$ cat src/rtl/ps2_pkg.sv
// ---------------------------------------------------------------------------
// ps2_pkg
// Shared definitions for the PS/2 host transmit and receive paths:
// FSM state encodings, frame length, default timing constants and the
// odd-parity helper.
// ---------------------------------------------------------------------------
package ps2_pkg;

  typedef enum logic [2:0] {
    ST_IDLE      = 3'd0,
    ST_INHIBIT   = 3'd1,
    ST_REQ       = 3'd2,
    ST_SEND      = 3'd3,
    ST_ACK       = 3'd4,
    ST_WAIT_IDLE = 3'd5
  } ps2_state_e;

  // start + 8 data + parity + stop
  localparam int FRAME_LEN = 11;

  // Defaults assume a 100 MHz system clock.
  localparam int INHIBIT_CYCLES_DEF = 12000;    // 120 us
  localparam int REQ_CYCLES_DEF     = 200;      // 2 us
  localparam int TIMEOUT_CYCLES_DEF = 2000000;  // 20 ms
  localparam int FILTER_LEN_DEF     = 8;

  // Extra attempts after the first one when retries are built in.
  localparam int MAX_RETRIES = 2;

  function automatic logic odd_parity(input logic [7:0] d);
    return ~^d;
  endfunction

endpackage

$ cat src/rtl/ps2_line_filter.sv
// ---------------------------------------------------------------------------
// ps2_line_filter
// Input conditioning for the PS/2 lines, shared by host TX and RX paths.
// Both lines get a 2-FF synchronizer; the clock additionally gets a
// FILTER_LEN-sample debounce and a one-cycle falling-edge pulse.
//
// Ports:
//   clk         in   system clock
//   rst         in   synchronous active-high reset
//   ps2_clk_i   in   raw PS/2 clock line level
//   ps2_data_i  in   raw PS/2 data line level
//   clk_filt_o  out  debounced clock level
//   data_sync_o out  synchronized data level
//   clk_fall_o  out  one-cycle pulse on filtered clock 1->0
// ---------------------------------------------------------------------------
module ps2_line_filter
  import ps2_pkg::*;
#(
  parameter int FILTER_LEN = FILTER_LEN_DEF
) (
  input  logic clk,
  input  logic rst,
  input  logic ps2_clk_i,
  input  logic ps2_data_i,
  output logic clk_filt_o,
  output logic data_sync_o,
  output logic clk_fall_o
);

  localparam int CNT_W = $clog2(FILTER_LEN + 1);

  logic [1:0]       clk_sync_q;
  logic [1:0]       data_sync_q;
  logic             clk_filt_q;
  logic             fall_q;
  logic [CNT_W-1:0] cnt_q;

  always_ff @(posedge clk) begin
    if (rst) begin
      // Idle bus level is high; resetting to 1 avoids a spurious fall.
      clk_sync_q  <= 2'b11;
      data_sync_q <= 2'b11;
      clk_filt_q  <= 1'b1;
      fall_q      <= 1'b0;
      cnt_q       <= '0;
    end else begin
      clk_sync_q  <= {clk_sync_q[0], ps2_clk_i};
      data_sync_q <= {data_sync_q[0], ps2_data_i};
      fall_q      <= 1'b0;
      // cnt_q counts consecutive samples that disagree with the filtered
      // level; any agreeing sample restarts the run.
      if (clk_sync_q[1] == clk_filt_q) begin
        cnt_q <= '0;
      end else if (cnt_q == CNT_W'(FILTER_LEN - 1)) begin
        clk_filt_q <= clk_sync_q[1];
        cnt_q      <= '0;
        fall_q     <= clk_filt_q;
      end else begin
        cnt_q <= cnt_q + 1'b1;
      end
    end
  end

  assign clk_filt_o  = clk_filt_q;
  assign data_sync_o = data_sync_q[1];
  assign clk_fall_o  = fall_q;

endmodule

$ cat src/rtl/ps2_host_tx.sv
// ---------------------------------------------------------------------------
// ps2_host_tx
// PS/2 host-to-device transmitter. Sends one command byte per request:
// inhibits the clock, issues the request-to-send, shifts start/D0..D7/
// odd parity/stop on device clock falls, then samples the device ACK.
// Outputs are open-collector enables only; the tristates live above.
//
// Build option: define PS2_TX_RETRY_EN to retry a NACK or timeout up to
// MAX_RETRIES times with the same byte before reporting.
//
// Ports:
//   clk          in   system clock (100 MHz)
//   rst          in   synchronous active-high reset
//   ps2_clk_in   in   raw PS/2 clock line level
//   ps2_data_in  in   raw PS/2 data line level
//   tx_data      in   command byte, latched on accept
//   tx_valid     in   request strobe
//   tx_ready     out  idle, can accept a byte
//   tx_busy      out  transmission in progress
//   ps2_clk_oe   out  1 = pull ps2_clk low
//   ps2_data_oe  out  1 = pull ps2_data low
//   tx_done      out  one-cycle completion pulse
//   tx_err       out  qualifies tx_done: 1 = NACK or timeout
// ---------------------------------------------------------------------------
module ps2_host_tx
  import ps2_pkg::*;
#(
  parameter int INHIBIT_CYCLES = INHIBIT_CYCLES_DEF,
  parameter int REQ_CYCLES     = REQ_CYCLES_DEF,
  parameter int TIMEOUT_CYCLES = TIMEOUT_CYCLES_DEF,
  parameter int FILTER_LEN     = FILTER_LEN_DEF
) (
  input  logic       clk,
  input  logic       rst,
  input  logic       ps2_clk_in,
  input  logic       ps2_data_in,
  input  logic [7:0] tx_data,
  input  logic       tx_valid,
  output logic       tx_ready,
  output logic       tx_busy,
  output logic       ps2_clk_oe,
  output logic       ps2_data_oe,
  output logic       tx_done,
  output logic       tx_err
);

  localparam int TMR_MAX = (INHIBIT_CYCLES > REQ_CYCLES) ? INHIBIT_CYCLES : REQ_CYCLES;
  localparam int TMR_W   = $clog2(TMR_MAX + 1);
  localparam int WD_W    = $clog2(TIMEOUT_CYCLES + 1);

  logic clk_filt;
  logic data_sync;
  logic clk_fall;

  ps2_line_filter #(
    .FILTER_LEN(FILTER_LEN)
  ) u_filter (
    .clk        (clk),
    .rst        (rst),
    .ps2_clk_i  (ps2_clk_in),
    .ps2_data_i (ps2_data_in),
    .clk_filt_o (clk_filt),
    .data_sync_o(data_sync),
    .clk_fall_o (clk_fall)
  );

  ps2_state_e       state_q;
  logic [7:0]       byte_q;
  logic [3:0]       bit_idx_q;
  logic [TMR_W-1:0] timer_q;
  logic [WD_W-1:0]  wdog_q;
  logic             nack_q;
  logic             clk_oe_q;
  logic             data_oe_q;
  logic             ready_q;
  logic             busy_q;
  logic             done_q;
  logic             err_q;
`ifdef PS2_TX_RETRY_EN
  logic [1:0]       retry_q;
`endif

  logic [FRAME_LEN-1:0] frame_w;
  logic                 in_frame_w;
  logic                 timeout_w;
  logic                 idle_seen_w;
  logic                 attempt_end_w;
  logic                 attempt_fail_w;
  logic                 retry_w;

  always_comb begin
    // Bit 0 is the start bit, already on the line from REQ; fall k drives bit k.
    frame_w        = {1'b1, odd_parity(byte_q), byte_q, 1'b0};
    in_frame_w     = (state_q == ST_SEND) || (state_q == ST_ACK) ||
                     (state_q == ST_WAIT_IDLE);
    timeout_w      = in_frame_w && (wdog_q == '0);
    idle_seen_w    = (state_q == ST_WAIT_IDLE) && clk_filt && data_sync;
    attempt_end_w  = timeout_w || idle_seen_w;
    attempt_fail_w = timeout_w || nack_q;
`ifdef PS2_TX_RETRY_EN
    retry_w        = attempt_fail_w && (retry_q < 2'(MAX_RETRIES));
`else
    retry_w        = 1'b0;
`endif
  end

  always_ff @(posedge clk) begin
    if (rst) begin
      state_q   <= ST_IDLE;
      byte_q    <= '0;
      bit_idx_q <= '0;
      timer_q   <= '0;
      wdog_q    <= '0;
      nack_q    <= 1'b0;
      clk_oe_q  <= 1'b0;
      data_oe_q <= 1'b0;
      ready_q   <= 1'b1;
      busy_q    <= 1'b0;
      done_q    <= 1'b0;
      err_q     <= 1'b0;
`ifdef PS2_TX_RETRY_EN
      retry_q   <= '0;
`endif
    end else begin
      done_q <= 1'b0;
      err_q  <= 1'b0;

      // Watchdog spans the whole frame from clock release; never per bit.
      if (in_frame_w && (wdog_q != '0)) begin
        wdog_q <= wdog_q - 1'b1;
      end

      case (state_q)
        ST_IDLE: begin
          if (tx_valid) begin
            byte_q   <= tx_data;
            ready_q  <= 1'b0;
            busy_q   <= 1'b1;
            clk_oe_q <= 1'b1;
            timer_q  <= TMR_W'(INHIBIT_CYCLES - 1);
            state_q  <= ST_INHIBIT;
`ifdef PS2_TX_RETRY_EN
            retry_q  <= '0;
`endif
          end
        end

        ST_INHIBIT: begin
          if (timer_q == '0) begin
            data_oe_q <= 1'b1;
            timer_q   <= TMR_W'(REQ_CYCLES - 1);
            state_q   <= ST_REQ;
          end else begin
            timer_q <= timer_q - 1'b1;
          end
        end

        ST_REQ: begin
          if (timer_q == '0) begin
            clk_oe_q  <= 1'b0;
            bit_idx_q <= '0;
            wdog_q    <= WD_W'(TIMEOUT_CYCLES - 1);
            state_q   <= ST_SEND;
          end else begin
            timer_q <= timer_q - 1'b1;
          end
        end

        ST_SEND: begin
          if (clk_fall) begin
            data_oe_q <= ~frame_w[bit_idx_q + 4'd1];
            bit_idx_q <= bit_idx_q + 4'd1;
            // The fall that releases the stop bit ends the shift phase.
            if (bit_idx_q == 4'(FRAME_LEN - 2)) begin
              state_q <= ST_ACK;
            end
          end
        end

        ST_ACK: begin
          if (clk_fall) begin
            nack_q  <= data_sync;
            state_q <= ST_WAIT_IDLE;
          end
        end

        ST_WAIT_IDLE: begin
        end

        default: begin
          state_q <= ST_IDLE;
        end
      endcase

      // End of an attempt overrides anything the case above decided.
      if (attempt_end_w) begin
        clk_oe_q  <= 1'b0;
        data_oe_q <= 1'b0;
        bit_idx_q <= '0;
        wdog_q    <= '0;
        if (retry_w) begin
          clk_oe_q <= 1'b1;
          timer_q  <= TMR_W'(INHIBIT_CYCLES - 1);
          state_q  <= ST_INHIBIT;
`ifdef PS2_TX_RETRY_EN
          retry_q  <= retry_q + 2'd1;
`endif
        end else begin
          ready_q <= 1'b1;
          busy_q  <= 1'b0;
          done_q  <= 1'b1;
          err_q   <= attempt_fail_w;
          state_q <= ST_IDLE;
        end
      end
    end
  end

  assign tx_ready    = ready_q;
  assign tx_busy     = busy_q;
  assign ps2_clk_oe  = clk_oe_q;
  assign ps2_data_oe = data_oe_q;
  assign tx_done     = done_q;
  assign tx_err      = err_q;

endmodule

$ cat config.mk
export PLATFORM = asap7
export DESIGN_NAME = ps2_host_tx
export DESIGN_NICKNAME = d
export VERILOG_FILES = /design/src/rtl/ps2_pkg.sv /design/src/rtl/ps2_line_filter.sv /design/src/rtl/ps2_host_tx.sv
export SDC_FILE = /design/constraint.sdc
export NUM_CORES = 1
export LEC_CHECK = 0
export BUFFER_PORTS_ARGS = -buffer_cell BUFx2_ASAP7_75t_R
export CORE_MARGIN = 1
export CORE_UTILIZATION = 30
export CORNER = BC
export DETAILED_ROUTE_END_ITERATION = 10
export PLACE_DENSITY = 0.49
export SLEW_MARGIN = 30
export SYNTH_ARGS = -nofsm -noshare
export SYNTH_HDL_FRONTEND = slang
export SYNTH_SLANG_ARGS = --single-unit
$ cat constraint.sdc
# times in ps, capacitances in fF
create_clock -name clk -period 224 [get_ports clk]
set_clock_uncertainty 15 [all_clocks]
set_input_delay 44.8 -clock clk [delete_from_list [all_inputs] [get_ports clk]]
set_output_delay 44.8 -clock clk [all_outputs]
set_load 3 [all_outputs]
==> results by group, run 1 <==
Timing
  – Setup TNS Final: 0 ps
  – Max Slew Vio Count: 0
  – RSZ-0062 raised after global routing: false
  – Fin crit share: 97.46%
  – Relative slew margins: 82.83%
  – Setup violations, final: 0
  – Period minus WS final: 218.3 ps
  – FMAX: 4.581 GHz
  – Slew @ Worst Pin: 54.93 ps
  – Hold Vio Cnt, Final: 0

Finish
  – Multi-input gate area: 29.70 um^2
  – Share of cells above drive strength 1: 47.68%
  – Fillers: 801
  – FF+latch area: 19.54 um^2
  – Synth-to-layout area growth: 19.19%
  – Fin nets: 461
  – Antenna diode count: 0

Detailed routing
  – Vias/cell: 6.350
  – M4 WL post-DR: 40 um
  – M2 WL: 430 um
  – M3 Routed Length: 459 um
  – Remaining DRCs: 0
  – Vias: 3486
  – WL/cell: 1.758 um
  – Routed Wire Length: 965 um
  – Antenna Nets Post-Route: 0
  – Iter 0 DRT Violations: 79
  – 1st-pass router iterations: 4

Synthesis
  – Main synth FF type: DFFHQNx1
  – Synth warn: 1
  – Synthesized cell area: 52.12 um^2
  – Seq cells post-synth: 67
  – Seq/Total Area, Yosys: 37.48%
  – Top post-synthesis cells by count: 67 x DFFHQNx1, 33 x OA21x2, 30 x INVx1
  – Cell variety after synth: 41
  – Most numerous cell in the Yosys netlist: DFFHQNx1
  – Syn nets: 394
  – Post-Syn Instances: 381
  – Synth top area cells: DFFHQNx1 37%, XNOR2x2 6.8%, OA21x2 6.5%, AND2x2 4.5%, NAND2x1 4.5%
  – Average cell area after synthesis: 0.1368 um^2
  – Async set or reset register ratio after synthesis: 0%
  – Most area-hungry cell type in the Yosys netlist: DFFHQNx1
  – Post-synth top area share: 37.48%

Floorplanning
  – Core Area: 170.1 um^2
  – Die height: 15.18 um
  – Row count: 48
  – Die width: 15.18 um
  – Die area: 230.5 um^2
  – # IOs: 19
  – Initial Utilization: 30.65%

Clocking
  – CTS tree: done
  – Root buf cell: BUFx4
  – Clock Latency Late Sink: 48 ps
  – Maximum buffer depth of the clock tree: 2
  – Clk slew on worst S/H paths: 17 ps
  – CTS Buf Count: 9
  – CTS Sinks: 67
  – H-tree depth: 3

Min path
  – Worst Hold Path Cells: 3
  – Hold path start: ps2_data_in
  – Hold path endpoint: u_filter.data_sync_q[0]
  – Hold Path Class: in -> reg

Pwr
  – Tot Pwr: 1.306 mW
  – Lkg Pwr: 43.69 nW
  – VDD IR max: 0.006476 V
  – Total power divided by cell area: 21030 nW/um^2

GRT
  – Gr usage total: 5.443%
  – GRT overflow: 0
  – First-pass GRT wire length: 1560 um
  – Vias in the first global route: 3315
  – Largest net degree at the start of global routing: 15

Worst setup path
  – Critical path data required time: 250 ps
  – R2R Path Start: timer_q[4]
  – Element type at the critical path end: flip-flop
  – Worst reg2reg setup slack: 6 ps
  – Worst EP arrival: 244 ps
  – Max FO, Critical Path: 13
  – R2r endpoint: wdog_q[4]
  – Setup Crit Path Kind: reg -> reg
  – CP Launch Type: flip-flop
  – Reg2Reg Depth: 5

Place
  – Final GP Congestion: 0.5136
  – Port Buf Inserts: 18
  – Post-DP HPWL: 712.9 um

Run
  – # Max-Cap Violations: 0

Status
  – Status: finished, final reports clean
-- worst max-delay path, stage by stage (launching register included) --
cell,delay [ps]
DFFHQNx1,45
AND5x2,37
AND3x4,26
AND2x2,19
AND5x2,43
OA21x2,23
-- what timing repair did --
item | CTS | global route
resized for setup | 0 | 1
setup buffers | 0 | 1
endpoints found under the setup margin | 0 | 23
endpoints found under the hold margin | 10 | 0
hold buffers | 10 | 0
-- through the flow --
stage	cell area [um^2]	util, %	worst slack (ps)	hold slack [ps]	cells
4_1_cts	62.02	36.47	1.121	3.958	548
3_3_place_gp	58.45	34.37	2.515	15.64	522
3_5_place_dp	58.45	34.37	-0.1802	15.66	522
2_1_floorplan	52.12	-	1.706	15.38	381
6_report	62.13	36.53	5.700	5.902	549
5_1_grt	62.13	36.53	0.1015	1.669	549
-- cells in the final DEF (no fill, tap or decap), drive strengths merged --
cell type / instances
AND2: 29
AND3: 27
AND4: 15
AND5: 5
AO21: 18
AO22: 1
AO221: 1
AO32: 3
AOI21: 7
AOI211: 6
AOI22: 1
BUF: 84
DFFHQN: 67
INV: 34
NAND2: 27
NAND3: 3
NOR2: 7
NOR3: 2
OA21: 33
OA211: 20
OA31: 1
OAI21: 6
OAI22: 2
OR2: 9
OR3: 13
OR4: 3
XNOR2: 23
XOR2: 6
-- flip-flops by register name, indices dropped and copies added, names as in the netlist, 2 cells and up --
signal                count
byte_q                    8
timer_q                  14
wdog_q                   21
u_filter.data_sync_q      2
u_filter.clk_sync_q       2
bit_idx_q                 4
u_filter.cnt_q            4
state_q                   3
-- per-layer routing --
metal / GRT usage (%) / part of all wire [%]
M2: 12.45 / 45
M3: 9.915 / 48
M4: 2.174 / 4.1
M5: 2.172 / 3.5
M6: 0 / 0
M7: 0 / 0
-- how the worst max path moves through the flow --
stage,slack (ps),startpoint,endpoint
finish,6,timer_q[4],wdog_q[4]
global route,0.1,wdog_q[11],wdog_q[3]
CTS,1,wdog_q[11],wdog_q[8]
detailed placement,-0.2,wdog_q[11],tx_busy
global placement,3,timer_q[4],wdog_q[4]
floorplan,2,timer_q[3],wdog_q[0]
-- layout make-up --
cell class	count	area share [%]
Multi-Input combinational cell	268	47.81
Sequential cell	67	31.45
Timing Repair Buffer	70	9.294
Tap cell	96	4.506
Clock buffer	14	4.342
Inverter	32	2.370
Clock inverter	2	0.2347
-- power breakdown --
part	switching, mW	internal (mW)	total (mW)	leakage [nW]
sequential	0.0267	0.489	0.516	10.7
clock	0.182	0.337	0.519	2.61
combinational	0.125	0.147	0.271	30.3
-- cell families after synthesis --
logic type	Yosys count	synth area share, %
AND/OR/NAND/NOR	140	26.66
AO/OA/AOI/OAI	99	21.34
buffers and inverters	46	5.566
flip-flops	67	37.48
XOR/XNOR	29	8.951
Note: power is estimated with default switching activity, not from simulation.
==> run 2: changes to the inputs <==
CELL_PAD_IN_SITES_DETAIL_PLACEMENT = 0   (was unset)
CELL_PAD_IN_SITES_GLOBAL_PLACEMENT = 1   (was unset)
PLACE_DENSITY = 0.57   (was 0.49)
==> run 2 against run 1 <==
  * Worst setup slack is essentially flat
  * First-iteration DRC count down 2.5%
  * Utilization down 0.67 points
  * Critical path type unchanged
  * Design area shrank 1.8%
  * Highest routed layer unchanged
  * Non-clock buffer count shrank 2
  * Clock power fell by 29%
  * Combinational power barely moved
  * Maximum frequency about the same
  * Die area is the same
  * Largest power group is now registers
  * Sequential share of layout area rose by 0.59 points
  * Global-route usage barely moved
==> results by group, run 2 (synthesized netlist as in run 1, its figures left out) <==
Timing
  – Hold Worst Slack: 7.431 ps (+1.529 ps)
  – Max Slew Vio Count: 0 (unchanged)
  – Setup TNS Final: 0 ps (unchanged)
  – Period minus WS final: 218.3 ps (+0.01363 ps)
  – FMAX: 4.581 GHz (about the same)
  – Fin crit share: 97.46% (about the same)
  – Slew @ Worst Pin: 78.69 ps (+23.76 ps)
  – Hold Vio Cnt, Final: 0 (unchanged)
  – Setup violations, final: 0 (unchanged)
  – RSZ-0062 raised after global routing: false
  – Relative slew margins: 75.41% (-7.4 points)
  – Fin worst setup slack: 5.687 ps (-0.01363 ps)

Floorplanning
  – Initial Utilization: 30.65% (unchanged)
  – Die height: 15.18 um (unchanged)
  – Row count: 48 (unchanged)
  – # IOs: 19 (unchanged)
  – Core Area: 170.1 um^2 (unchanged)
  – Die area: 230.5 um^2 (unchanged)
  – Die width: 15.18 um (unchanged)

Finish
  – Max reg flops: 21 (unchanged)
  – Most common cell after layout, fill and taps aside: DFFHQNx1
  – Share of cells above drive strength 1: 47.33% (-0.35 points)
  – Synth-to-layout area growth: 17.01%
  – Design Area, Final: 60.99 um^2 (-1.8%)
  – Non-filler cells in the finished layout: 546 (-0.55%)
  – Antenna diode count: 0 (unchanged)
  – Register with the most flip-flops: wdog_q
  – Post-layout util: 35.86% (-0.67 points)
  – Fin nets: 459 (-0.43%)
  – Biggest regs: wdog_q x21, timer_q x14, byte_q x8
  – Most frequent cells in the layout: 67 x DFFHQNx1, 39 x BUFx3, 33 x OA21x2, 30 x INVx1, 29 x BUFx2

Clocking
  – Maximum buffer depth of the clock tree: 2 (unchanged)
  – CTS Sinks: 67 (unchanged)
  – H-tree depth: 3 (unchanged)
  – CTS tree: done
  – Root buf cell: BUFx4
  – Clk slew on worst S/H paths: 17 ps (about the same)
  – CTS Buf Count: 9 (unchanged)
  – Clock Latency Late Sink: 47 ps (about the same)
  – Postcts setup bufs: 0 (unchanged)

Pwr
  – Power Internal: 832.3 uW (-14%)
  – Reg power frac: 44.7% (+5.2 points)
  – VDD IR max: 0.004622 V (-29%)
  – Comb pwr share: 23.4% (+2.6 points)
  – Sw Ratio: 27.91% (+2.4 points)
  – Total power divided by cell area: 18930 nW/um^2 (-10%)
  – Lkg Pwr: 42.37 nW (-3.0%)
  – Clock network fraction of design power: 31.9% (-7.8 points)
  – Switching component of the power: 322.2 uW (-3.2%)
  – Tot Pwr: 1.155 mW (-12%)

Place
  – DP Area: 58.31 um^2 (-0.25%)
  – Post-place setup slack: -0.6525 ps (-0.4723 ps)
  – Post-DP HPWL: 724.2 um (+1.6%)
  – Port Buf Inserts: 18 (unchanged)
  – Placed cells: 521 (-0.19%)
  – Final GP Congestion: 0.5128 (-0.16%)

Detailed routing
  – Remaining DRCs: 0 (unchanged)
  – Routed Wire Length: 966 um (+0.10%)
  – Vias/cell: 6.441 (+1.4%)
  – WL/cell: 1.769 um (+0.65%)
  – 1st-pass router iterations: 2 (-2)
  – Iter 0 DRT Violations: 77 (-2.5%)
  – Antenna Nets Post-Route: 0 (unchanged)
  – Vias: 3517 (+0.89%)

Worst setup path
  – CP Launch Type: flip-flop
  – Element type at the critical path end: flip-flop
  – Setup Crit Path Kind: reg -> reg
  – Worst setup startpoint: wdog_q[12]
  – R2R Path Start: wdog_q[12]
  – Worst EP arrival: 249 ps (+5 ps)
  – Critical path data required time: 255 ps (+5 ps)
  – Max FO, Critical Path: 8 (-5)

GRT
  – Largest net degree at the start of global routing: 16 (+1)
  – GRT overflow: 0 (unchanged)
  – First-pass GRT wire length: 1590 um (+1.9%)
  – Vias in the first global route: 3352 (+1.1%)
  – Gr usage total: 5.461% (+0.018 points)

Min path
  – Hold Path Class: in -> reg
  – Hold path start: ps2_data_in

Status
  – Status: finished, final reports clean

Run
  – # Max-Cap Violations: 0 (unchanged)
-- run 2: what timing repair did --
item,in CTS,in global routing
setup endpoints to repair,1,13
pin swaps,0,1
resized for setup,1,2
endpoints found under the hold margin,10,0
hold buffers,10,0
-- run 2: final timing paths --
path                                                end  slack, ps  cells past startpoint
worst min-delay path            u_filter.data_sync_q[0]          7                      3
worst min register to register   u_filter.clk_sync_q[1]         14                      1
worst max register to register                wdog_q[8]          6                      6
worst max-delay path                          wdog_q[8]          6                      6
-- run 2: final cells by class --
| cell class | instances | area [um^2] |
|---|---|---|
| fillers | 790 | 109.1 |
| multi-input cells | 268 | 29.70 |
| flip-flops and latches | 67 | 19.54 |
| repair buffers | 68 | 5.599 |
| well taps | 96 | 2.799 |
| clock buffers | 12 | 1.662 |
| inverters | 32 | 1.473 |
| clock inverters | 3 | 0.2187 |
-- run 2: power by group through the flow --
stage               registers [mW]  logic, mW  clock network [mW]
floorplan                    0.534      0.222                   0
global placement             0.532      0.266                   0
detailed placement           0.532      0.266                   0
CTS                          0.516      0.271               0.377
global route                 0.517      0.284               0.390
finish                       0.516      0.270               0.368
-- run 2: per-layer routing --
metal	wire length (um)	track usage (%)	share of wire, %	up-vias
M2	429	12.43	44	1952
M6	0	0	0	0
M7	0	0	0	-
M4	36	1.794	3.7	30
M3	473	10.52	49	75
M1	-	-	-	1460
M5	26	1.885	2.7	0
-- run 2: critical path: stages, from the launching register on --
cell,delay [ps]
DFFHQNx1,45
AND4x2,33
AND4x1,31
OA211x2,29
NOR3x2,20
AND2x4,24
AND2x2,16
==> run 3: changes to the inputs <==
ABC_AREA = 1   (was unset)
PLACE_DENSITY = 0.68   (was 0.57)
==> run 3 against run 2 <==
  * Power increased to 2.6 times the previous value
  * Sequential power rose by 36%
  * Hold slack got worse by 0.67 ps
  * Non-clock buffer count grew 32
  * Synthesized area grew 12%
  * Global-route usage fell by 0.17 points
  * Register-to-register slack improved by 3 ps
  * Synthesized cell count grew 23%
  * Design area rose by 17%
  * Clock power is 17% higher
  * Worst setup slack gained 2.8 ps
  * Combinational power increased to 7.1 times the previous value
  * Highest routed layer unchanged
==> results by group, run 3 <==
Status
  – Status: finished, final reports clean

Clocking
  – CTS Buf Count: 9 (unchanged)
  – Maximum buffer depth of the clock tree: 2 (unchanged)
  – CTS Sinks: 67 (unchanged)
  – H-tree depth: 3 (unchanged)
  – Clock Latency Late Sink: 48 ps (about the same)
  – Root buf cell: BUFx4
  – Clk slew on worst S/H paths: 18 ps (about the same)
  – CTS tree: done

Place
  – Post-place setup slack: -1.809 ps (-1.156 ps)
  – Placed cells: 632 (+21%)
  – DP Area: 66.69 um^2 (+14%)
  – Final GP Congestion: 0.5711 (+11%)
  – Post-DP HPWL: 817.7 um (+13%)
  – Port Buf Inserts: 18 (unchanged)

Detailed routing
  – Vias/cell: 5.876 (-8.8%)
  – WL/cell: 1.575 um (-11%)
  – Remaining DRCs: 0 (unchanged)
  – Vias: 3978 (+13%)
  – Antenna Nets Post-Route: 0 (unchanged)
  – Routed Wire Length: 1066 um (+10%)
  – Iter 0 DRT Violations: 58 (-25%)
  – 1st-pass router iterations: 3 (+1)

GRT
  – Vias in the first global route: 3797 (+13%)
  – GRT overflow: 0 (unchanged)
  – First-pass GRT wire length: 1770 um (+11%)
  – Gr usage total: 5.288% (-0.17 points)
  – Largest net degree at the start of global routing: 19 (+3)

Timing
  – FMAX: 4.639 GHz (+1.3%)
  – Relative slew margins: 78.29% (+2.9 points)
  – RSZ-0062 raised after global routing: true
  – Hold Vio Cnt, Final: 0 (unchanged)
  – Max Slew Vio Count: 0 (unchanged)
  – Setup TNS Final: 0 ps (unchanged)
  – Hold Worst Slack: 6.765 ps (-0.6666 ps)
  – Setup violations, final: 0 (unchanged)
  – Fin crit share: 96.23% (-1.2 points)
  – Slew @ Worst Pin: 69.46 ps (-9.232 ps)
  – Fin worst setup slack: 8.440 ps (+2.754 ps)
  – Period minus WS final: 215.6 ps (-2.754 ps)

Run
  – # Max-Cap Violations: 0 (unchanged)

Floorplanning
  – Initial Utilization: 30.52% (-0.13 points)
  – Die area: 255.0 um^2 (+11%)
  – Row count: 51 (+6.3%)
  – # IOs: 19 (unchanged)
  – Die height: 15.97 um (+5.2%)
  – Core Area: 191.8 um^2 (+13%)
  – Die width: 15.97 um (+5.2%)

Finish
  – Max reg flops: 21 (unchanged)
  – Non-filler cells in the finished layout: 677 (+24%)
  – Fin nets: 583 (+27%)
  – Post-layout util: 37.29% (+1.4 points)
  – Fillers: 921 (+17%)
  – Share of cells above drive strength 1: 39.13% (-8.2 points)
  – Antenna diode count: 0 (unchanged)
  – Design Area, Final: 71.53 um^2 (+17%)
  – Most common cell after layout, fill and taps aside: BUFx3
  – Synth-to-layout area growth: 22.16%
  – Register with the most flip-flops: wdog_q
  – Biggest regs: wdog_q x21, timer_q x14, byte_q x8
  – Most frequent cells in the layout: 70 x BUFx3, 66 x DFFHQNx1, 64 x INVx1, 54 x NAND2x1, 45 x AOI21x1

Pwr
  – VDD IR max: 0.009215 V (+99%)
  – Tot Pwr: 3.044 mW (+160%)
  – Switching component of the power: 1.236 mW (+280%)
  – Lkg Pwr: 49.66 nW (+17%)
  – Sw Ratio: 40.60% (+13 points)
  – Power Internal: 1.808 mW (+120%)
  – Reg power frac: 23.0% (-22 points)
  – Clock network fraction of design power: 14.2% (-18 points)
  – Total power divided by cell area: 42560 nW/um^2 (+120%)
  – Comb pwr share: 62.8% (+39 points)

Synthesis
  – Most area-hungry cell type in the Yosys netlist: DFFHQNx1
  – Post-Syn Instances: 470 (+23%)
  – Seq cells post-synth: 67 (unchanged)
  – Synth warn: 1 (unchanged)
  – Average cell area after synthesis: 0.1246 um^2 (-8.9%)
  – Seq/Total Area, Yosys: 33.37% (-4.1 points)
  – Top post-synthesis cells by count: 67 x DFFHQNx1, 66 x INVx1, 55 x NAND2x1
  – Cell variety after synth: 32 (-22%)
  – Async set or reset register ratio after synthesis: 0% (unchanged)
  – Most numerous cell in the Yosys netlist: DFFHQNx1
  – Synth top area cells: DFFHQNx1 33%, AOI21x1 9.0%, NAND2x1 8.2%, NOR2x1 6.3%, XOR2x2 5.5%
  – Main synth FF type: DFFHQNx1
  – Synthesized cell area: 58.55 um^2 (+12%)
  – Post-synth top area share: 33.37% (-4.1 points)
  – Syn nets: 483 (+23%)

Worst setup path
  – Max FO, Critical Path: 5 (-3)
  – R2r endpoint: timer_q[3]
  – R2R Path Start: timer_q[0]
  – Setup Crit Path Kind: reg -> reg
  – Reg2Reg Depth: 8 (+2)
  – Critical path data required time: 246 ps (-8 ps)
  – Element type at the critical path end: flip-flop
  – Worst EP arrival: 238 ps (-11 ps)
  – Worst reg2reg setup slack: 8 ps (+3 ps)
  – CP Launch Type: flip-flop

Min path
  – Hold path endpoint: byte_q[2]
  – Hold Path Class: in -> reg
  – Worst Hold Path Cells: 3 (unchanged)
  – Hold path start: tx_data[2]
-- run 3: cell count changes in the layout (fill, tap and decap cells not counted), sizes merged, moves of 15 or more --
cell   previous run  this run
NOR2              7        48
AOI21             7        45
INV              35        71
BUF              80       115
NAND2            27        62
OA211            20         3
XNOR2            23         8
-- run 3: metal layers --
metal  routed length [um]  vias up  share of wire (%)  GRT usage (%)
M7                      0        -                  0              0
M6                      0        0                  0              0
M5                     19        0                1.8          1.224
M4                     52       22                4.9          1.951
M3                    541      101                 51          10.52
M2                    452     2150                 42          12.00
M1                      -     1705                  -              -
-- run 3: timing repair --
action                                  in CTS  in global routing
setup buffers                                3                 16
pin swaps                                    1                  9
endpoints found under the setup margin       2                 27
hold endpoints to repair                    10                  0
hold buffers                                10                  0
resized for setup                            0                  4
-- run 3: worst max-delay path by stage --
stage            endpoint  slack [ps]       start  depth (start not counted)
2_1_floorplan  state_q[0]         -12   wdog_q[0]                         10
3_3_place_gp   wdog_q[18]           2  wdog_q[14]                         10
3_5_place_dp   timer_q[2]          -2  timer_q[4]                          8
4_1_cts        wdog_q[11]           2  wdog_q[14]                          9
5_1_grt        wdog_q[11]          -2   wdog_q[5]                          9
6_report       timer_q[3]           8  timer_q[0]                          8
-- run 3: area by class of cell --
type,count,area [um^2],area share (%)
flip-flops and latches,67,19.55,27.33
well taps,102,2.974,4.158
clock inverters,1,0.07290,0.1019
repair buffers,100,8.456,11.82
inverters,70,3.281,4.586
multi-input cells,322,34.95,48.86
clock buffers,15,2.245,3.139
-- run 3: power groups by stage --
stage               Clock [mW]  Sequential (mW)  Combinational, mW
finish                   0.431            0.701               1.91
detailed placement           0            0.721               1.85
global placement             0            0.720               1.84
CTS                      0.439            0.703               1.87
floorplan                    0            0.737               1.49
global route             0.453            0.708               2.00
-- run 3: logic make-up after synthesis --
group                  synth area share [%]
AND/OR/NAND/NOR                       28.09
AO/OA/AOI/OAI                         23.48
buffers and inverters                 7.395
flip-flops                            33.37
XOR/XNOR                              7.669
-- run 3: worst max-delay path, stage by stage (launching register included) --
cell and delay [ps]:
DFFHQNx1 45, NAND2x2 18, NOR2x2 14, NAND3x2 20, NOR3x2 23, BUFx3 21
AOI211x1 24, NAND2x1 12, AOI21x1 9
